This design was run with a modified .lib file in place of the original IHP SG13G2 PDK's. Gate delays, capacitances and power were changed (see the excerpt below), so these are not the results of the original IHP SG13G2. The PDK's .lef, .gds and wire RC files are unchanged.

`config.mk`:
```
export PLATFORM = ihp-sg13g2
export DESIGN_NAME = vc_elastic_pipe_reg
export DESIGN_NICKNAME = d
export VERILOG_FILES = /design/src/rtl/vc_elastic_pipe_stage.sv /design/src/rtl/vc_elastic_pipe_reg.sv
export SDC_FILE = /design/constraint.sdc
export NUM_CORES = 1
export LEC_CHECK = 0
export ABC_AREA = 1
export BUFFER_PORTS_ARGS = -buffer_cell sg13g2_buf_1
export CORE_MARGIN = 18
export CORE_UTILIZATION = 55
export CTS_BUF_LIST = sg13g2_buf_16
export DETAILED_ROUTE_END_ITERATION = 16
export LIB_FILES = /design/modified/sg13g2_stdcell_typ_1p20V_25C.lib
export PLACE_DENSITY = 0.86
export RECOVER_POWER = 25
export SETUP_SLACK_MARGIN = 0.4
export SLEW_MARGIN = 25
export SYNTH_ARGS = -nofsm -noshare
export SYNTH_HDL_FRONTEND = slang
export SYNTH_HIERARCHICAL = 1
export SYNTH_SLANG_ARGS = --single-unit
export TNS_END_PERCENT = 5
```
`constraint.sdc`:
```
create_clock -name clk -period 2.2 [get_ports clk]
set_clock_uncertainty 0.2 [all_clocks]
set_input_delay 0.33 -clock clk [delete_from_list [all_inputs] [get_ports clk]]
set_output_delay 0.33 -clock clk [all_outputs]
set_load 0.05 [all_outputs]
```
`src/rtl/vc_elastic_pipe_stage.sv`:
```
// One slot of the elastic pipeline: a valid bit plus a data register.
// Data only loads on a real message so bubbles never toggle the data path.
module vc_elastic_pipe_stage #(
    parameter int                 p_nbits       = 32,
    parameter logic [p_nbits-1:0] p_reset_value = '0
) (
    input  logic               clk,
    input  logic               reset,
    input  logic               flush,
    input  logic               load,
    input  logic               in_val,
    input  logic [p_nbits-1:0] in_msg,
    output logic               val,
    output logic [p_nbits-1:0] msg
);

    // Flush drops the valid bit but leaves the data register untouched.
    always_ff @(posedge clk) begin
        if (!reset) begin
            val <= 1'b0;
            msg <= p_reset_value;
        end else begin
            if (flush) begin
                val <= 1'b0;
            end else if (load) begin
                val <= in_val;
            end
            if (load && in_val && !flush) begin
                msg <= in_msg;
            end
        end
    end

endmodule

```
`src/rtl/vc_elastic_pipe_reg.sv`:
```
// Multi-stage elastic pipeline register with val/rdy on both sides,
// bubble collapsing, synchronous flush and a registered occupancy count.
module vc_elastic_pipe_reg #(
    parameter int                 p_nbits       = 32,
    parameter int                 p_nstages     = 2,
    parameter logic [p_nbits-1:0] p_reset_value = '0
) (
    input  logic                               clk,
    input  logic                               reset,
    input  logic                               flush,
    input  logic                               enq_val,
    output logic                               enq_rdy,
    input  logic [p_nbits-1:0]                 enq_msg,
    output logic                               deq_val,
    input  logic                               deq_rdy,
    output logic [p_nbits-1:0]                 deq_msg,
    output logic [$clog2(p_nstages+1)-1:0]     count
);

    localparam int c_count_nbits = $clog2(p_nstages + 1);

    logic [p_nstages-1:0] val;
    logic [p_nstages-1:0] rdy;
    logic [p_nstages-1:0] in_val;
    logic [p_nbits-1:0]   in_msg [p_nstages];
    logic [p_nbits-1:0]   data   [p_nstages];
    logic                 enq_fire;
    logic                 deq_fire;

    // A stage is ready when it or any stage downstream of it has a hole,
    // which is the unrolled form of rdy[i] = !val[i] || rdy[i+1].
    always_comb begin
        logic all_full;
        all_full = 1'b1;
        rdy      = '0;
        for (int i = p_nstages - 1; i >= 0; i--) begin
            all_full = all_full & val[i];
            rdy[i]   = deq_rdy | ~all_full;
        end
    end

    assign enq_rdy  = rdy[0] && !flush && reset;
    assign enq_fire = enq_val && enq_rdy;
    assign deq_fire = deq_val && deq_rdy;
    assign deq_val  = val[p_nstages-1];
    assign deq_msg  = data[p_nstages-1];

    for (genvar i = 0; i < p_nstages; i++) begin : g_stage
        if (i == 0) begin : g_head
            assign in_val[i] = enq_fire;
            assign in_msg[i] = enq_msg;
        end else begin : g_body
            assign in_val[i] = val[i-1];
            assign in_msg[i] = data[i-1];
        end

        vc_elastic_pipe_stage #(
            .p_nbits       (p_nbits),
            .p_reset_value (p_reset_value)
        ) u_stage (
            .clk    (clk),
            .reset  (reset),
            .flush  (flush),
            .load   (rdy[i]),
            .in_val (in_val[i]),
            .in_msg (in_msg[i]),
            .val    (val[i]),
            .msg    (data[i])
        );
    end

    // A deq in the flush cycle is still delivered; the count simply restarts at 0.
    always_ff @(posedge clk) begin
        if (!reset || flush) begin
            count <= '0;
        end else begin
            count <= count + c_count_nbits'(enq_fire) - c_count_nbits'(deq_fire);
        end
    end

    always @(posedge clk) begin
        if (reset) begin
            assert (!$isunknown(enq_val));
            assert (!$isunknown(deq_rdy));
            assert (int'(count) == $countones(val));
        end
    end

endmodule

```
`ihp-sg13g2_excerpts/config.mk`:
```
# Excerpt of ihp-sg13g2/config.mk
# A value set with ?= is a default, which the design's own settings replace.
export DONT_USE_CELLS += \
sg13g2_lgcp_1 \
sg13g2_sighold \
sg13g2_slgcp_1 \
sg13g2_dfrbp_2
export MIN_ROUTING_LAYER    ?= Metal2
export MAX_ROUTING_LAYER    ?= Metal5
```
`ihp-sg13g2_excerpts/tech.lef`:
```
# Excerpt of ihp-sg13g2/lef/sg13g2_tech.lef
LAYER Metal1
  TYPE ROUTING ;
  DIRECTION HORIZONTAL ;
  PITCH 0.42 ;
  WIDTH 0.16 ;
END Metal1
LAYER Metal2
  TYPE ROUTING ;
  DIRECTION VERTICAL ;
  PITCH 0.48 ;
  WIDTH 0.20 ;
END Metal2
LAYER Metal3
  TYPE ROUTING ;
  DIRECTION HORIZONTAL ;
  PITCH 0.42 ;
  WIDTH 0.20 ;
END Metal3
LAYER Metal4
  TYPE ROUTING ;
  DIRECTION VERTICAL ;
  PITCH 0.48 ;
  WIDTH 0.20 ;
END Metal4
LAYER Metal5
  TYPE ROUTING ;
  DIRECTION HORIZONTAL ;
  PITCH 0.42 ;
  WIDTH 0.20 ;
END Metal5
# Excerpt of ihp-sg13g2/lef/sg13g2_stdcell.lef
SITE CoreSite
  CLASS CORE ;
  SIZE 0.48 BY 3.78 ;
END CoreSite
```
`ihp-sg13g2_excerpts/setRC.tcl`:
```
# Excerpt of ihp-sg13g2/setRC.tcl
# Resistance in kohm and capacitance in pF, per um of wire. Final timing uses extracted values instead.
set_layer_rc -layer Metal2 -resistance 2.53519E-03 -capacitance 1.69121E-04
set_layer_rc -layer Metal3 -resistance 1.54329E-03 -capacitance 1.82832E-04
set_layer_rc -layer Metal4 -resistance 6.31424E-04 -capacitance 1.66454E-04
set_layer_rc -layer Metal5 -resistance 6.84051E-04 -capacitance 8.57431E-05
set_wire_rc -signal -resistance 2.07259E-03 -capacitance 1.73072E-04
set_wire_rc -clock -resistance 2.48603E-03 -capacitance 1.44812E-04
```
`ihp-sg13g2_excerpts/modified/cells.lib`:
```
/* modified .lib (not the original values) */
/* Excerpt of the modified library that the flow read. It holds, for a selection of cell families,
   the type with the most total area after synthesis (run 1). It also covers part of the worst setup
   path after synthesis (run 1). Some of that path's arcs have their delay table, with only the
   index points near the path's slews and loads. Further tables are examples, with their first few
   index points only. Everything else is left out. */
/* /design/modified/sg13g2_stdcell_typ_1p20V_25C.lib (modified) */
library (sg13g2_stdcell_typ_1p20V_25C) {
  delay_model : table_lookup;
  capacitive_load_unit (1,pf);
  leakage_power_unit : "1pW";
  time_unit : "1ns";
  voltage_unit : "1V";
  nom_voltage : 1.2;
  power_lut_template (POWER_7x7ds1) {
    variable_1 : input_transition_time;
    variable_2 : total_output_net_capacitance;
  }
  lu_table_template (TIMING_DELAY_7x7ds1) {
    variable_1 : input_net_transition;
    variable_2 : total_output_net_capacitance;
  }
  power_lut_template (passive_POWER_7x1ds1) {
    variable_1 : input_transition_time;
  }
  cell (sg13g2_a21oi_2) {
    area : 14.5152;
    cell_leakage_power : 272.446;
    pin (Y) {
      direction : "output";
      function : "!((A1*A2)+B1)";
      timing () {
        related_pin : "A1";
        timing_sense : negative_unate;
        timing_type : combinational;
        cell_rise (TIMING_DELAY_7x7ds1) {
          index_1 ("0.0186, 0.0966");
          index_2 ("0.001, 0.0468, 0.078");
          values ( \
            "0.0375665, 0.157098, 0.236722", \
            "0.0592222, 0.185586, 0.265615" \
          );
        }
      }
      internal_power () {
        related_pin : "B1";
        rise_power (POWER_7x7ds1) {
          index_1 ("0.0186, 0.0966");
          index_2 ("0.001, 0.0468");
          values ( \
            "0.00431505, 0.00530775", \
            "0.00430171, 0.00487837" \
          );
        }
      }
    }
    pin (A1) {
      direction : "input";
      capacitance : 0.00627808;
    }
    pin (A2) {
      direction : "input";
      capacitance : 0.0065667;
    }
    pin (B1) {
      direction : "input";
      capacitance : 0.00609132;
    }
  }
  cell (sg13g2_buf_16) {
    area : 45.36;
    cell_leakage_power : 1233;
    pin (X) {
      direction : "output";
      function : "A";
    }
    pin (A) {
      direction : "input";
      capacitance : 0.0179024;
    }
  }
  cell (sg13g2_buf_8) {
    area : 23.5872;
    pin (X) {
      direction : "output";
      function : "A";
      timing () {
        related_pin : "A";
        timing_sense : positive_unate;
        timing_type : combinational;
        cell_rise (TIMING_DELAY_7x7ds1) {
          index_1 ("0.0966, 0.174");
          index_2 ("0.001, 0.1872");
          values ( \
            "0.115225, 0.206265", \
            "0.145479, 0.238935" \
          );
        }
      }
    }
    pin (A) {
      direction : "input";
      capacitance : 0.00899407;
    }
  }
  cell (sg13g2_dfrbpq_1) {
    area : 48.9888;
    cell_leakage_power : 520.726;
    pin (Q) {
      direction : "output";
      function : "IQ";
      timing () {
        related_pin : "CLK";
        timing_sense : non_unate;
        timing_type : rising_edge;
        cell_fall (TIMING_DELAY_7x7ds1) {
          index_1 ("0.0186, 0.0966");
          index_2 ("0.0234, 0.039, 0.0648");
          values ( \
            "0.307403, 0.358285, 0.442263", \
            "0.362874, 0.413956, 0.49789" \
          );
        }
      }
    }
    pin (CLK) {
      direction : "input";
      capacitance : 0.00252041;
      internal_power () {
        rise_power (passive_POWER_7x1ds1) {
          index_1 ("0.0186, 0.0966, 0.174");
          values ( \
            "0.0102735, 0.00991427, 0.00993882" \
          );
        }
      }
    }
    pin (D) {
      direction : "input";
      capacitance : 0.00129185;
    }
    pin (RESET_B) {
      direction : "input";
      capacitance : 0.00462886;
    }
    ff (IQ,IQN) {
      clear : "RESET_B'";
      clocked_on : "CLK";
      next_state : "D";
    }
  }
  cell (sg13g2_inv_1) {
    area : 5.4432;
    cell_leakage_power : 60.4831;
    pin (Y) {
      direction : "output";
      function : "!(A)";
      timing () {
        related_pin : "A";
        timing_sense : negative_unate;
        timing_type : combinational;
        cell_rise (TIMING_DELAY_7x7ds1) {
          index_1 ("0.0966, 0.174");
          index_2 ("0.001, 0.0234");
          values ( \
            "0.0689118, 0.220366", \
            "0.0855646, 0.278582" \
          );
        }
      }
    }
    pin (A) {
      direction : "input";
      capacitance : 0.00235131;
    }
  }
  cell (sg13g2_nand2_2) {
    area : 10.8864;
    cell_leakage_power : 194.32;
    pin (Y) {
      direction : "output";
      function : "!(A*B)";
      timing () {
        related_pin : "A";
        timing_sense : negative_unate;
        timing_type : combinational;
        cell_fall (TIMING_DELAY_7x7ds1) {
          index_1 ("0.0186, 0.0966, 0.174, 0.3294, 0.6408");
          index_2 ("0.001, 0.0468");
          values ( \
            "0.0463575, 0.214573", \
            "0.0812692, 0.283708", \
            "0.100967, 0.343758", \
            "0.12748, 0.438236", \
            "0.165899, 0.579041" \
          );
        }
      }
      internal_power () {
        related_pin : "B";
        rise_power (POWER_7x7ds1) {
          index_1 ("0.0186, 0.0966");
          index_2 ("0.001, 0.0468");
          values ( \
            "0.00437486, 0.00475302", \
            "0.00405562, 0.00444165" \
          );
        }
      }
    }
    pin (A) {
      direction : "input";
      capacitance : 0.00570345;
    }
    pin (B) {
      direction : "input";
      capacitance : 0.00582739;
    }
  }
  cell (sg13g2_nor2_2) {
    area : 10.8864;
    pin (Y) {
      direction : "output";
      function : "!(A+B)";
      timing () {
        related_pin : "B";
        timing_sense : negative_unate;
        timing_type : combinational;
        cell_fall (TIMING_DELAY_7x7ds1) {
          index_1 ("0.0966, 0.174, 0.3294");
          index_2 ("0.001, 0.0234");
          values ( \
            "0.0652903, 0.147114", \
            "0.0821032, 0.19074", \
            "0.102377, 0.254098" \
          );
        }
      }
    }
    pin (A) {
      direction : "input";
      capacitance : 0.00545512;
    }
    pin (B) {
      direction : "input";
      capacitance : 0.00526806;
    }
  }
  cell (sg13g2_nor2b_2) {
    area : 12.7008;
    cell_leakage_power : 236.553;
    pin (Y) {
      direction : "output";
      function : "!(A+!B_N)";
    }
    pin (A) {
      direction : "input";
      capacitance : 0.00533135;
    }
    pin (B_N) {
      direction : "input";
      capacitance : 0.00251964;
    }
  }
  cell (sg13g2_o21ai_1) {
    area : 9.072;
    cell_leakage_power : 207.69;
    pin (Y) {
      direction : "output";
      function : "!((A1+A2)*B1)";
      timing () {
        related_pin : "A1";
        timing_sense : negative_unate;
        timing_type : combinational;
        cell_rise (TIMING_DELAY_7x7ds1) {
          index_1 ("0.0186, 0.0966");
          index_2 ("0.001, 0.0234");
          values ( \
            "0.0862255, 0.288479", \
            "0.122999, 0.330281" \
          );
        }
      }
    }
    pin (A1) {
      direction : "input";
      capacitance : 0.00313554;
    }
    pin (A2) {
      direction : "input";
      capacitance : 0.00310676;
    }
    pin (B1) {
      direction : "input";
      capacitance : 0.00298496;
    }
  }
  cell (sg13g2_tiehi) {
    area : 7.2576;
    cell_leakage_power : 60.9694;
    pin (L_HI) {
      direction : "output";
      function : "1";
    }
  }
  cell (sg13g2_xnor2_1) {
    area : 14.5152;
    cell_leakage_power : 340.842;
    pin (Y) {
      direction : "output";
      function : "!(A^B)";
      timing () {
        related_pin : "A";
        timing_sense : non_unate;
        timing_type : combinational;
        cell_rise (TIMING_DELAY_7x7ds1) {
          index_1 ("0.0186, 0.0966");
          index_2 ("0.001, 0.0234, 0.039");
          values ( \
            "0.0522203, 0.178958, 0.265293", \
            "0.0786603, 0.20984, 0.296524" \
          );
        }
      }
    }
    pin (A) {
      direction : "input";
      capacitance : 0.00416012;
    }
    pin (B) {
      direction : "input";
      capacitance : 0.00376535;
    }
  }
}
```
# results with the modified .lib
# [Yosys cells after proc, flatten, opt, wreduce, memory -nomap -nowiden]
# Cells that the tools add are included.
[totals] reg_bits=68 input_bits=37 out_inout_bits=36 wordCells=25
[op_classes] n_addsub=2 bitwise=6 reduce_logical=12
[ops] op="$logic_and A1 B1 Y1" count=8
[ops] op="$not A1 Y1" count=3
[ops] op="$add A2 B1 Y2" count=1
[ops] op="$logic_not A1 Y1" count=2
[ops] op="$or A1 B1 Y1" count=2
[ops] op="$reduce_or A2 Y1" count=1
[ops] op="$sub A2 B1 Y2" count=1
[ops] op="$and A1 B1 Y1" count=1
[ops] op="$logic_or A1 B1 Y1" count=1

# [Logic depth before layout (Yosys ltp)]
# Gate-level depths: netlist (run 1).
[logic_depth] word_depth=8 mapped_depth=11 mapped_depth_nobuf=9

# [Cells and area by module]
# Netlist (run 1), hierarchy kept.
[modules_own_cells] module="vc_elastic_pipe_stage" n_inst=2 cells_each=151 area_per_inst_um2=3006.5 seq_area_each_um2=1616.6
[modules_own_cells] module="vc_elastic_pipe_reg" n_inst=1 cells_each=28 area_per_inst_um2=346.6 seq_area_each_um2=98.0

# [Least setup slack after synthesis (run 1)]
# Ideal clock, no wire load.
[synth_timing] path_kind="reg-to-reg" from="register g_stage[1].u_stage.val" to="register g_stage[0].u_stage.msg[0]" setup_time_ns=0.187 arrival_time_ns=1.838 required_time_ns=1.813 setup_slack_ns=-0.025 stages_incl_launch_ff=12 n_path_buf=2 synth_period_minus_slack_ns=2.225 cell_sequence="dfrbpq_1 > inv_2 > nor2_2 > a21oi_2 > nand2_2 > inv_1 > nand2_2 > nor2b_2 > buf_8 > buf_16 > nand2_2 > a21oi_2"
[synth_between] elab_chain_len=8
[synth_rtl] element="start, declared" line="vc_elastic_pipe_stage.sv:13" text="output logic val,"
[synth_rtl] element="start signal, assigned" line="vc_elastic_pipe_stage.sv:26" text="val <= in_val;"
[synth_rtl] element="$and A1 B1 Y1" line="vc_elastic_pipe_reg.sv:37" text="all_full = all_full & val[i];"
[synth_rtl] element="$not A1 Y1" line="vc_elastic_pipe_reg.sv:38" text="rdy[i] = deq_rdy | ~all_full;"
[synth_rtl] element="$or A1 B1 Y1" line="vc_elastic_pipe_reg.sv:38"
[synth_rtl] element="$logic_and A1 B1 Y1 (2 in a row)" line="vc_elastic_pipe_reg.sv:42" text="assign enq_rdy = rdy[0] && !flush && reset;"
[synth_rtl] element="named net enq_rdy" line="vc_elastic_pipe_reg.sv:12" text="output logic enq_rdy,"
[synth_rtl] element="$logic_and A1 B1 Y1" line="vc_elastic_pipe_reg.sv:43" text="assign enq_fire = enq_val && enq_rdy;"
[synth_rtl] element="named net enq_fire" line="vc_elastic_pipe_reg.sv:27" text="logic enq_fire;"
[synth_rtl] element="$logic_and A1 B1 Y1 (2 in a row)" line="vc_elastic_pipe_stage.sv:28" text="if (load && in_val && !flush) begin"
[synth_rtl] element="end signal, assigned" line="vc_elastic_pipe_stage.sv:21" text="msg <= p_reset_value;"
[synth_rtl] element="end signal, assigned" line="vc_elastic_pipe_stage.sv:29" text="msg <= in_msg;"
[synth_rtl] element="end, declared" line="vc_elastic_pipe_stage.sv:14" text="output logic [p_nbits-1:0] msg"
# The timed path passes the listed nets, and every way through them passes these cells.
# A chain may end at the register's enable or synchronous reset.

# [Worst setup path in the final report (run 1)]
[layout_timing] from="register g_stage[1].u_stage.val" to="register g_stage[1].u_stage.msg[25]"
[layout_between] elab_chain_len=4
[layout_rtl] element="$not A1 Y1" line="vc_elastic_pipe_reg.sv:38"
[layout_rtl] element="$or A1 B1 Y1" line="vc_elastic_pipe_reg.sv:38"
[layout_rtl] element="named net rdy[1]" line="vc_elastic_pipe_reg.sv:23" text="logic [p_nstages-1:0] rdy;"
[layout_rtl] element="$logic_and A1 B1 Y1 (2 in a row)" line="vc_elastic_pipe_stage.sv:28"
[layout_rtl] element="end signal, assigned" line="vc_elastic_pipe_stage.sv:21"
[layout_rtl] element="end signal, assigned" line="vc_elastic_pipe_stage.sv:29"
[layout_rtl] element="end, declared" line="vc_elastic_pipe_stage.sv:14"
# The timed path passes the listed nets, and every way through them passes these cells.

# [The excerpt's cells in the synthesized netlist (run 1)]
[synth_cells_by_type] cell_type="dfrbpq_1" count=68 area_um2=3331.2
[synth_cells_by_type] cell_type="a21oi_2" count=56 area_um2=812.9
[synth_cells_by_type] cell_type="nand2_2" count=65 area_um2=707.6
[synth_cells_by_type] cell_type="o21ai_1" count=64 area_um2=580.6
[synth_cells_by_type] cell_type="buf_16" count=6 area_um2=272.2
[synth_cells_by_type] cell_type="buf_8" count=4 area_um2=94.3
[synth_cells_by_type] cell_type="inv_1" count=6 area_um2=32.7
[synth_cells_by_type] cell_type="xnor2_1" count=2 area_um2=29.0
[synth_cells_by_type] cell_type="nor2b_2" count=2 area_um2=25.4
[synth_cells_by_type] cell_type="nor2_2" count=2 area_um2=21.8
[synth_cells_by_type] cell_type="tiehi" count=3 area_um2=21.8
[synth_cells_by_type] cell_type="types not in the excerpt (8)" count=52 area_um2=430.0
[synth_cells_by_type] cell_type="all cells" count=330 area_um2=6359.5

# [Cell delays on the worst setup path before layout (run 1)]
# Ideal clock, no wire load.
[synth_launch] path_kind="reg-to-reg" launch_clock_arrival_ns=0.0000
[synth_arcs] cell_type="dfrbpq_1" arc="CLK to Q" edge_in_out="rise to fall" input_slew_ns=0.0000 fanout=4 load_pF=0.0631 cell_delay_ns=0.4235
[synth_arcs] cell_type="inv_2" arc="A to Y" edge_in_out="fall to rise" input_slew_ns=0.2896 fanout=1 load_pF=0.0054 cell_delay_ns=0.1083
[synth_arcs] cell_type="nor2_2" arc="B to Y" edge_in_out="rise to fall" input_slew_ns=0.0998 fanout=3 load_pF=0.0116 cell_delay_ns=0.1050
[synth_arcs] cell_type="a21oi_2" arc="A1 to Y" edge_in_out="fall to rise" input_slew_ns=0.0690 fanout=4 load_pF=0.0650 cell_delay_ns=0.2221
[synth_arcs] cell_type="nand2_2" arc="A to Y" edge_in_out="rise to fall" input_slew_ns=0.2559 fanout=3 load_pF=0.0098 cell_delay_ns=0.1684
[synth_arcs] cell_type="inv_1" arc="A to Y" edge_in_out="fall to rise" input_slew_ns=0.1299 fanout=1 load_pF=0.0058 cell_delay_ns=0.1124
[synth_arcs] cell_type="nand2_2" arc="A to Y" edge_in_out="rise to fall" input_slew_ns=0.0902 fanout=7 load_pF=0.0210 cell_delay_ns=0.1656
[synth_arcs] cell_type="nor2b_2" arc="A to Y" edge_in_out="fall to rise" input_slew_ns=0.1387 fanout=1 load_pF=0.0091 cell_delay_ns=0.1454
[synth_arcs] cell_type="buf_8" arc="A to X" edge_in_out="rise to rise" input_slew_ns=0.1265 fanout=5 load_pF=0.0606 cell_delay_ns=0.1564
[synth_arcs] cell_type="buf_16" arc="A to X" edge_in_out="rise to rise" input_slew_ns=0.0581 fanout=10 load_pF=0.0580 cell_delay_ns=0.1063
[synth_arcs] cell_type="nand2_2" arc="A to Y" edge_in_out="rise to fall" input_slew_ns=0.0369 fanout=1 load_pF=0.0063 cell_delay_ns=0.0751
[synth_arcs] cell_type="a21oi_2" arc="A1 to Y" edge_in_out="fall to rise" input_slew_ns=0.0580 fanout=1 load_pF=0.0013 cell_delay_ns=0.0493
[synth_path_end] arrival_time_ns=1.8378 required_time_ns=1.8126 setup_slack_ns=-0.0252

# results with the modified .lib
==> impl_metrics.ini, run 1 <==
[final_layout]
nNetsFinal = 557
syn_to_final_growth_pct = 33.61
final_common_cell = buf_1
n_antenna_cell = 0
drive_above_1_share_pct = 34.91
mostFrequentLayoutCells = buf_1, tiehi, nand2_2, dfrbpq_1, o21ai_1
n_fill_cell = 458

[setup_path]
cp.depth = 10
cp_cell_sequence = inv_4, nor2_2, buf_2, inv_2, nand2_2, buf_1, buf_2, buf_8, o21ai_1, a21oi_2
cp_slowest_cell = dfrbpq_2
critical_path.endpoint_type = flip-flop
r2r_slack_ns = 0.38
crit_path_max_incr_delay_ns = 0.28
cp_data_arrival_time_ns = 1.70
crit_required_ns = 2.08
startpoint_type = flip-flop
worst-path-buf-inv = 6
r2r-start = g_stage[1].u_stage/val
path_class = flip-flop to flip-flop
critPathLaunch = g_stage[1].u_stage/val
cp_max_fo = 8
path_common_cell = buf_2
reg2reg_depth = 10
cp_top_family = buffers and inverters

[sta]
layout_min_cycle_time_ns = 1.823
slew_headroom_pct = 84.12
tightest_slew_ns = 0.3983
rsz0062_at_grt = true
drv_fanout = 1
finalWorstSetupSlack_ns = 0.3770
setup_violations = 0
slew_viol_final = 0
timing.final.crit_share_pct = 82.86
hold_viol = 0
fin_tns_setup_ns = 0
timing.fmax_mhz = 548.5

[drt]
wire_per_inst_um = 22.86
vias = 2800
drtAntennaViolNets = 0
firstDrtPassIters = 4
drcViolationCount = 0
drt_iter0_markers = 168
via_per_inst = 5.283
wirelength_um = 12120

[logic_synthesis]
avgSynthCellArea_sq_um = 19.27
syn-cell-area_sq_mm = 0.006359
yosys.cell_types.count = 19
ys.flop_type = dfrbpq_1
synth_seq_cells = 68
syn_inst = 330
synth_warnings = 5
ys_seq_area_share_pct = 52.38

[placement]
place_congestion = 0.4741
portBuffers = 72
hpwl_um = 8689
post-place-ws_ns = 0.03620

[floorplan]
die_area_sq_mm = 0.02060
coreArea_sq_mm = 0.01133
start_util_pct = 56.13
die_x_um = 143.5
nWellTaps = 0
io_pins = 73
placementRows = 28
die_h_um = 143.5

[pwr]
seqPwrFrac_pct = 51.0
power_leakage_uw = 0.2643
p_switching_uw = 514.6
power_uw = 3091
switching_share_pct = 16.65
power_density_mw_per_mm2 = 363.8
p_comb_share_pct = 4.1
clock_power_share_pct = 44.9
p_int_uw = 2576
ir_drop_uv = 6188

[global_route]
grt_use_total_pct = 8.319
grt_pass1_vias = 2928
antenna_found_initial = 0
grt_max_degree = 17
grt_pass1_wl_um = 18840
grt_overflow = 0

[worst_hold_path]
hp-start = enq_msg[9]
hp-class = input port to flip-flop
min_path_cells = 3

[clock_network]
cts.clk_slew.worst_paths_ns = 0.03
clock_latency_ns = 0.27
cts_num_sinks = 68
tritoncts = built
cts_hold_buffers = 0
cts_buffers = 17
clockBufferDepth = 2
h-tree-depth = 4
cts-root-buf = buf_16

[flow_run]
maxCapViolations = 0

[outcome]
violations = fanout limit
status = complete, but fails checks
routing by layer:
| metal | GRT usage, % | vias to the layer above | wire length [um] | part of all wire [%] |
|---|---|---|---|---|
| Metal5 | 0 | - | 0 | 0 |
| Metal2 | 22.45 | 1236 | 6780 | 56 |
| Metal3 | 11.90 | 73 | 4746 | 39 |
| Metal1 | - | 1491 | - | - |
| Metal4 | 0.2051 | 0 | 590 | 4.9 |
worst min-delay path: stages:
cell and delay, ns:
buf_1 0.07, nand2_2 0.06, a21oi_1 0.04
power groups by stage:
stage / Sequential (uW) / Combinational, uW / Clock [uW]
6_report: 1580 / 126 / 1390
5_1_grt: 1580 / 139 / 1460
4_1_cts: 1580 / 116 / 1410
3_5_place_dp: 1590 / 108 / 0
3_3_place_gp: 1590 / 105 / 0
2_1_floorplan: 1590 / 75.1 / 0
cells in the mapped netlist, types with 3 or more instances:
master    count  area share, %
dfrbpq_1     68             52
nand2_2      65             11
o21ai_1      64            9.1
a21oi_2      56             13
buf_1        18            2.1
a21oi_1      16            2.3
nand2_1       8           0.91
buf_16        6            4.3
inv_1         6           0.51
buf_8         4            1.5
inv_2         3           0.34
inv_4         3           0.51
tiehi         3           0.34
repair_timing:
action                     4_1_cts  5_1_grt
setup buffers                   11        4
pin swaps                        3        2
cloned                           0        0
gates resized for setup         27       19
setup endpoints to repair       64       67
final timing paths:
path	end
worst max-delay path	g_stage[1].u_stage/msg[25]
worst min-delay path	g_stage[0].u_stage/msg[9]
worst max register to register	g_stage[1].u_stage/msg[25]
worst min register to register	g_stage[1].u_stage/msg[17]
cells by family (layout without fill, tap and decap cells):
kind of cell           Yosys count  count (layout)  share of synthesized area (%)
flip-flops                      68              68                          52.38
AND/OR/NAND/NOR                 80              80                          13.21
XOR/XNOR                         3               3                         0.6847
buffers and inverters           40             175                          9.187
other                            3              68                         0.3424
AO/OA/AOI/OAI                  136             136                          24.19
flip-flops by register name (all words and copies together), names as in the netlist:
name / cells
count: 2
g_stage.u_stage/val: 2
g_stage.u_stage/msg: 64
stage by stage:
step                utilization, %  instances  hold WS, ns  instance area [sq um]
floorplan                        -        395       0.1912                   6835
global placement             64.19        486       0.2051                   7272
detailed placement           64.19        486       0.2133                   7272
CTS                          73.45        526      0.07082                   8321
global route                 75.00        530      0.06521                   8497
finish                       75.00        530      0.08206                   8497
layout make-up:
class	instances	area, sq um	area share [%]
sequential	68	3333	39.23
timing repair buffer	134	1294	15.23
clock buffer	17	771.1	9.075
inverter	12	99.79	1.174
tie	68	493.5	5.808
clock inverter	12	65.32	0.7687
multi-input combinational	219	2440	28.72
(Power assumes the default switching activity.)
==> run 2, diff against run 1 <==
--- a/config.mk
+++ b/config.mk
@@ -5,14 +5,14 @@
 export SDC_FILE = /design/constraint.sdc
 export NUM_CORES = 1
 export LEC_CHECK = 0
-export ABC_AREA = 1
+export ABC_AREA = 0
 export BUFFER_PORTS_ARGS = -buffer_cell sg13g2_buf_1
 export CORE_MARGIN = 18
-export CORE_UTILIZATION = 55
+export CORE_UTILIZATION = 50
 export CTS_BUF_LIST = sg13g2_buf_16
 export DETAILED_ROUTE_END_ITERATION = 16
 export LIB_FILES = /design/modified/sg13g2_stdcell_typ_1p20V_25C.lib
-export PLACE_DENSITY = 0.86
+export PLACE_DENSITY = 0.83
 export RECOVER_POWER = 25
 export SETUP_SLACK_MARGIN = 0.4
 export SLEW_MARGIN = 25
==> constraint.sdc (replaced) <==
create_clock -name clk -period 1.5 [get_ports clk]
set_clock_uncertainty 0.2 [all_clocks]
set_input_delay 0.225 -clock clk [delete_from_list [all_inputs] [get_ports clk]]
set_output_delay 0.225 -clock clk [all_outputs]
set_load 0.05 [all_outputs]
# results with the modified .lib
==> run 2 against run 1 <==
The run ends with fanout limit, setup timing unresolved. First-iteration DRC count fell by 32%. Power rose by 47%. Critical path depth fell by 3. Sequential share of layout area fell by 1.3 points. Highest routed layer is now Metal5. Routed wire length fell by 13%. Worst setup slack got worse by 0.73 ns. Utilization fell by 1.5 points. Synthesized cell count fell by 5.8%. Via count fell by 12%. Design area rose by 5.1%. Synthesized area fell by 2.2%. Clock-buffer cell count did not move.
==> impl_metrics.ini, run 2 <==
[drt]
metal2Wirelength_um = 6502
wirelength_um = 10570
drt_iter0_markers = 114
via_per_inst = 4.766
dr.max_layer_used = Metal5
wire_per_inst_um = 20.44
drcViolationCount = 0
route.metal4.wl_um = 191
firstDrtPassIters = 4
wl_metal3_um = 3837
vias = 2464
drtAntennaViolNets = 0

[global_route]
grt_overflow = 0
grt_max_degree = 17
grt_use_total_pct = 7.035
grt_pass1_vias = 2601
grt_pass1_wl_um = 16940
antenna_found_initial = 0

[clock_network]
cts_buffers = 17
h-tree-depth = 4
cts_num_sinks = 68
clock_latency_ns = 0.27
tritoncts = built
cts-root-buf = buf_16
clockBufferDepth = 2
cts.clk_slew.worst_paths_ns = 0.03

[logic_synthesis]
synth_top_area_share_pct = 53.56
synth_seq_cells = 68
syn_inst = 311
synth_most_common_cell = and2_1
ys_seq_area_share_pct = 53.56
ys.flop_type = dfrbpq_1
synth_top_cells_by_count = and2_1, dfrbpq_1, mux2_1
avgSynthCellArea_sq_um = 20.00
ys_top_cells_by_area = dfrbpq_1, and2_1, mux2_1
syn-cell-area_sq_mm = 0.006220
yosys.cell_types.count = 21
synth_top_area_cell = dfrbpq_1
synth_warnings = 5

[final_layout]
n_fill_cell = 522
top_regs = g_stage.u_stage/msg (64), count (2), g_stage.u_stage/val (2)
nNetsFinal = 544
postLayoutCellArea_sq_mm = 0.008929
final_core_util_pct = 73.46
syn_to_final_growth_pct = 43.55
multi_input_area_sq_mm = 0.002584
drive_above_1_share_pct = 18.57
register_area_sq_mm = 0.003384
largest_reg_flops = 64
mostFrequentLayoutCells = and2_1, buf_1, tiehi
n_antenna_cell = 0
final_common_cell = and2_1
top_register = g_stage.u_stage/msg

[placement]
post-place-ws_ns = -0.3565
portBuffers = 72
hpwl_um = 8037
place_congestion = 0.4841
place_area_sq_mm = 0.007464

[sta]
drv_fanout = 1
tightest_slew_ns = 0.2919
rsz0062_at_grt = true
layout_min_cycle_time_ns = 1.856
whs_ns = 0.1411
setup_violations = 66
hold_viol = 0
timing.final.crit_share_pct = 123.7
timing.fmax_mhz = 538.7
slew_headroom_pct = 88.36
fin_tns_setup_ns = -17.01
slew_viol_final = 0
finalWorstSetupSlack_ns = -0.3562

[flow_run]
maxCapViolations = 0

[floorplan]
nWellTaps = 0
placementRows = 29
start_util_pct = 51.17
die_x_um = 147.5
die_area_sq_mm = 0.02177
io_pins = 73
coreArea_sq_mm = 0.01215
die_h_um = 147.5

[setup_path]
cp_slowest_cell = mux2_1
worst-path-buf-inv = 2
crit_required_ns = 1.37
path_class = flip-flop to flip-flop
startpoint_type = flip-flop
critical_path.endpoint_type = flip-flop
cp_data_arrival_time_ns = 1.73
cp_cell_sequence = nor2b_2, a21oi_2, and2_1, nand3b_1, buf_4, buf_8, mux2_1
cp_top_family = simple AND/OR/NAND/NOR gates
crit_path_max_incr_delay_ns = 0.29
cp_max_fo = 7

[outcome]
status = complete, but fails checks
violations = fanout limit, setup timing

[pwr]
ir_drop_uv = 7437
power_leakage_uw = 0.3019
power_density_mw_per_mm2 = 509.2

[worst_hold_path]
hp-class = input port to flip-flop
## run 2: layer usage
| metal | track usage (%) | vias to the layer above |
|---|---|---|
| Metal4 | 0 | 3 |
| Metal3 | 9.353 | 37 |
| Metal5 | 0 | - |
| Metal1 | - | 1401 |
| Metal2 | 20.15 | 1023 |
## run 2: cell type report
type | count | area share, %
sequential | 68 | 37.90
multi-input combinational | 217 | 28.94
timing repair buffer | 134 | 18.21
clock buffer | 17 | 8.636
tie | 68 | 5.527
clock inverter | 12 | 0.7316
inverter | 1 | 0.06096
## run 2: kinds of logic (layout without fill, tap and decap cells)
group	count (synthesis)	in the layout	share of synthesized area [%]
other	3	68	0.3501
muxes	64	64	18.67
DFF	68	68	53.56
xor gates and xnor gates	1	1	0.2334
AOI/OAI and AO/OA	7	7	1.108
and+or+nand+nor	145	145	21.27
buffers and inverters	23	164	4.813
## run 2: where the power goes
part / internal, uW / total [uW] / switching (uW)
clock: 1410 / 2040 / 622
sequential: 2310 / 2320 / 6.91
combinational: 99.2 / 193 / 93.7
## run 2: worst min-delay path: cells and delay by family
kind	cells	cell delay, ns
mux	1	0.18
simple gates	1	0.09
buf+inv	1	0.06
## run 2: worst paths after layout
path	depth (start not counted)	start	slack, ns	to
max reg2reg	7	g_stage[1].u_stage/val	-0.36	g_stage[0].u_stage/msg[5]
min	3	enq_msg[4]	0.14	g_stage[0].u_stage/msg[4]
max	7	g_stage[1].u_stage/val	-0.36	g_stage[0].u_stage/msg[5]
min reg2reg	2	count[1]	0.29	count[1]
## run 2: through the flow
| stage | cells | power [uW] |
|---|---|---|
| final | 517 | 4547 |
| after global routing | 517 | 4692 |
| after CTS | 516 | 4575 |
| after detailed placement | 479 | 2511 |
| after global placement | 479 | 2506 |
| after floorplan | 376 | 2458 |
## run 2: repair_timing
action | in CTS | in global routing
pin swaps | 7 | 7
hold buffers | 0 | 0
resized for setup | 131 | 15
endpoints found under the setup margin | 104 | 104
hold endpoints to repair | 0 | 0
setup buffers | 8 | 1
cloned | 0 | 0
==> run 3, diff against run 2 <==
--- a/config.mk
+++ b/config.mk
@@ -8,16 +8,15 @@
 export ABC_AREA = 0
 export BUFFER_PORTS_ARGS = -buffer_cell sg13g2_buf_1
 export CORE_MARGIN = 18
-export CORE_UTILIZATION = 50
+export CORE_UTILIZATION = 49
 export CTS_BUF_LIST = sg13g2_buf_16
 export DETAILED_ROUTE_END_ITERATION = 16
 export LIB_FILES = /design/modified/sg13g2_stdcell_typ_1p20V_25C.lib
-export PLACE_DENSITY = 0.83
+export PLACE_DENSITY = 0.82
 export RECOVER_POWER = 25
 export SETUP_SLACK_MARGIN = 0.4
 export SLEW_MARGIN = 25
 export SYNTH_ARGS = -nofsm -noshare
 export SYNTH_HDL_FRONTEND = slang
-export SYNTH_HIERARCHICAL = 1
 export SYNTH_SLANG_ARGS = --single-unit
 export TNS_END_PERCENT = 5
# results with the modified .lib
==> run 3 against run 2 <==
The flow still finishes with violations (fanout limit, setup timing). First-iteration DRC count decreased by 37%. Synthesized cell count decreased by 15%. Final cell count decreased by 16%. Combinational power increased by 12%. Power increased by 1.6%. Via count decreased by 19%. Critical path depth decreased by 1. Worst setup slack improved by 0.12 ns. Global-route usage decreased by 0.42 points. Routed wire length decreased by 9.2%. Clock power about the same. Hold slack got worse by 0.013 ns.
==> impl_metrics.ini, run 3 <==
[drt]
via_per_inst = 4.628
vias = 2004
firstDrtPassIters = 4
wire_per_inst_um = 22.16
drt_iter0_markers = 72
drcViolationCount = 0
wirelength_um = 9596
drtAntennaViolNets = 0

[placement]
placed_cells = 392
hpwl_um = 7283
place_congestion = 0.5126
post-place-ws_ns = -0.3778
portBuffers = 72

[final_layout]
n_fill_cell = 519
syn_to_final_growth_pct = 34.82
drive_above_1_share_pct = 11.55
top_regs = g_stage.u_stage.msg (64), count (2), g_stage.u_stage.val (2)
multi_input_area_sq_mm = 0.001938
largest_reg_flops = 64
top_register = g_stage.u_stage.msg
register_area_sq_mm = 0.003337
nNetsFinal = 457
final_common_cell = buf_1
n_antenna_cell = 0
final_core_util_pct = 68.22
mostFrequentLayoutCells = buf_1, tiehi, and2_1
fin_cells = 433

[setup_path]
crit_path_max_incr_delay_ns = 0.30
cp_cell_sequence = nand3b_1, and4_2, buf_8, buf_16, mux2_1, and2_1
cp_slowest_cell = and4_2
r2r-start = g_stage[1].u_stage.val
cp_data_arrival_time_ns = 1.63
critical_path.endpoint_type = flip-flop
crit_required_ns = 1.40
cp_max_fo = 8
path_class = flip-flop to flip-flop
startpoint_type = flip-flop
critPathLaunch = g_stage[1].u_stage.val

[sta]
tightest_slew_ns = 0.2889
whs_ns = 0.1279
finalWorstSetupSlack_ns = -0.2359
slew_viol_final = 0
rsz0062_at_grt = true
slew_headroom_pct = 88.48
timing.fmax_mhz = 576.1
drv_fanout = 1
setup_violations = 66
timing.final.crit_share_pct = 115.7
layout_min_cycle_time_ns = 1.736
hold_viol = 0

[pwr]
p_int_uw = 3869
power_density_mw_per_mm2 = 589.7
p_switching_uw = 750.0
ir_drop_uv = 6861
clock_power_share_pct = 44.8
p_comb_share_pct = 4.7
seqPwrFrac_pct = 50.5
power_leakage_uw = 0.3095
switching_share_pct = 16.24

[global_route]
grt_pass1_vias = 2232
grt_use_total_pct = 6.610
antenna_found_initial = 0
grt_max_degree = 17
grt_overflow = 0
grt_pass1_wl_um = 15120

[worst_hold_path]
hp-start = enq_val
hp-class = input port to flip-flop

[flow_run]
maxCapViolations = 0

[floorplan]
die_area_sq_mm = 0.02099
coreArea_sq_mm = 0.01148
io_pins = 73
placementRows = 28
die_h_um = 144.9
nWellTaps = 0
die_x_um = 144.9
start_util_pct = 50.60

[logic_synthesis]
yosys.cell_types.count = 21
syn_inst = 265
synth_seq_cells = 68
synth_top_area_share_pct = 57.34
synth_most_common_cell = dfrbpq_1
ys_top_cells_by_area = dfrbpq_1, mux2_1, and2_1
ys.flop_type = dfrbpq_1
synth_warnings = 1
synth_top_cells_by_count = dfrbpq_1, and2_1, mux2_1
ys_seq_area_share_pct = 57.34
syn-cell-area_sq_mm = 0.005810
synth_top_area_cell = dfrbpq_1
avgSynthCellArea_sq_um = 21.92

[clock_network]
clock_latency_ns = 0.27
tritoncts = built
clockBufferDepth = 2
cts_buffers = 17
cts.clk_slew.worst_paths_ns = 0.03
cts-root-buf = buf_16
h-tree-depth = 4
cts_num_sinks = 68

[outcome]
status = complete, but fails checks
violations = fanout limit, setup timing
## run 3: changes by cell type in the layout (fill, tap and decap cells not counted), sizes merged, moves of 2 or more
cell,before,now
nand2b,5,1
and2,129,66
nand2,3,1
buf,151,133
inv,13,18
xnor2,0,2
a21oi,4,2
nand3b,3,1
## run 3: routing by layer
layer	vias up	global-route usage, %	wire (um)
Metal1	1162	-	-
Metal2	829	17.89	5579
Metal3	13	9.608	3985
Metal4	0	0	31
Metal5	-	0	0
## run 3: power groups by stage
stage                     Clock, uW  Combinational, uW  Sequential, uW
final                          2070                216            2330
after global routing           2200                237            2330
after CTS                      2100                209            2330
after detailed placement          0                192            2360
after global placement            0                189            2350
after floorplan                   0                147            2350
## run 3: what timing repair did
action	in CTS	in global routing
setup buffers	7	2
pin swaps	4	2
endpoints found under the hold margin	0	0
endpoints found under the setup margin	102	102
gates resized for setup	26	5
hold buffers	0	0
## run 3: critical path: cells and delay by family (launching register included)
kind	cells	cell delay [ns]
buf+inv	2	0.26
flops	1	0.29
mux	1	0.27
simple gates	3	0.55
## run 3: layout make-up
cell class / count / area share, %
sequential: 68 / 42.60
multi-input combinational: 146 / 24.74
timing repair buffer: 116 / 15.27
clock buffer: 17 / 9.845
tie: 68 / 6.301
clock inverter: 15 / 1.042
inverter: 3 / 0.2085
## run 3: kinds of logic (layout without fill, tap and decap cells)
family                 Yosys count  after routing  share of synthesized area, %
flip-flops                      68             68                         57.34
XOR/XNOR                         3              3                        0.7495
other                            1             68                        0.1249
AND/OR/NAND/NOR                 75             75                         11.87
multiplexers                    64             64                         19.99
buffers and inverters           50            151                         9.276
AO/OA/AOI/OAI                    4              4                        0.6552
## run 3: worst paths after layout
check	endpoint	slack, ns	depth (start not counted)
worst max-delay path	g_stage[0].u_stage.msg[22]	-0.24	6
worst min-delay path	g_stage[0].u_stage.val	0.13	4
worst max register to register	g_stage[0].u_stage.msg[22]	-0.24	6
worst min register to register	count[1]	0.29	2
## run 3: metrics by stage
stage                     total power (uW)  cell area [sq um]  TNS, ns
after detailed placement              2547               6699   -19.28
after global routing                  4768               7833   -16.46
after global placement                2542               6699   -18.15
after CTS                             4642               7784   -9.958
after floorplan                       2500               6298   -14.96
final                                 4619               7833   -10.99
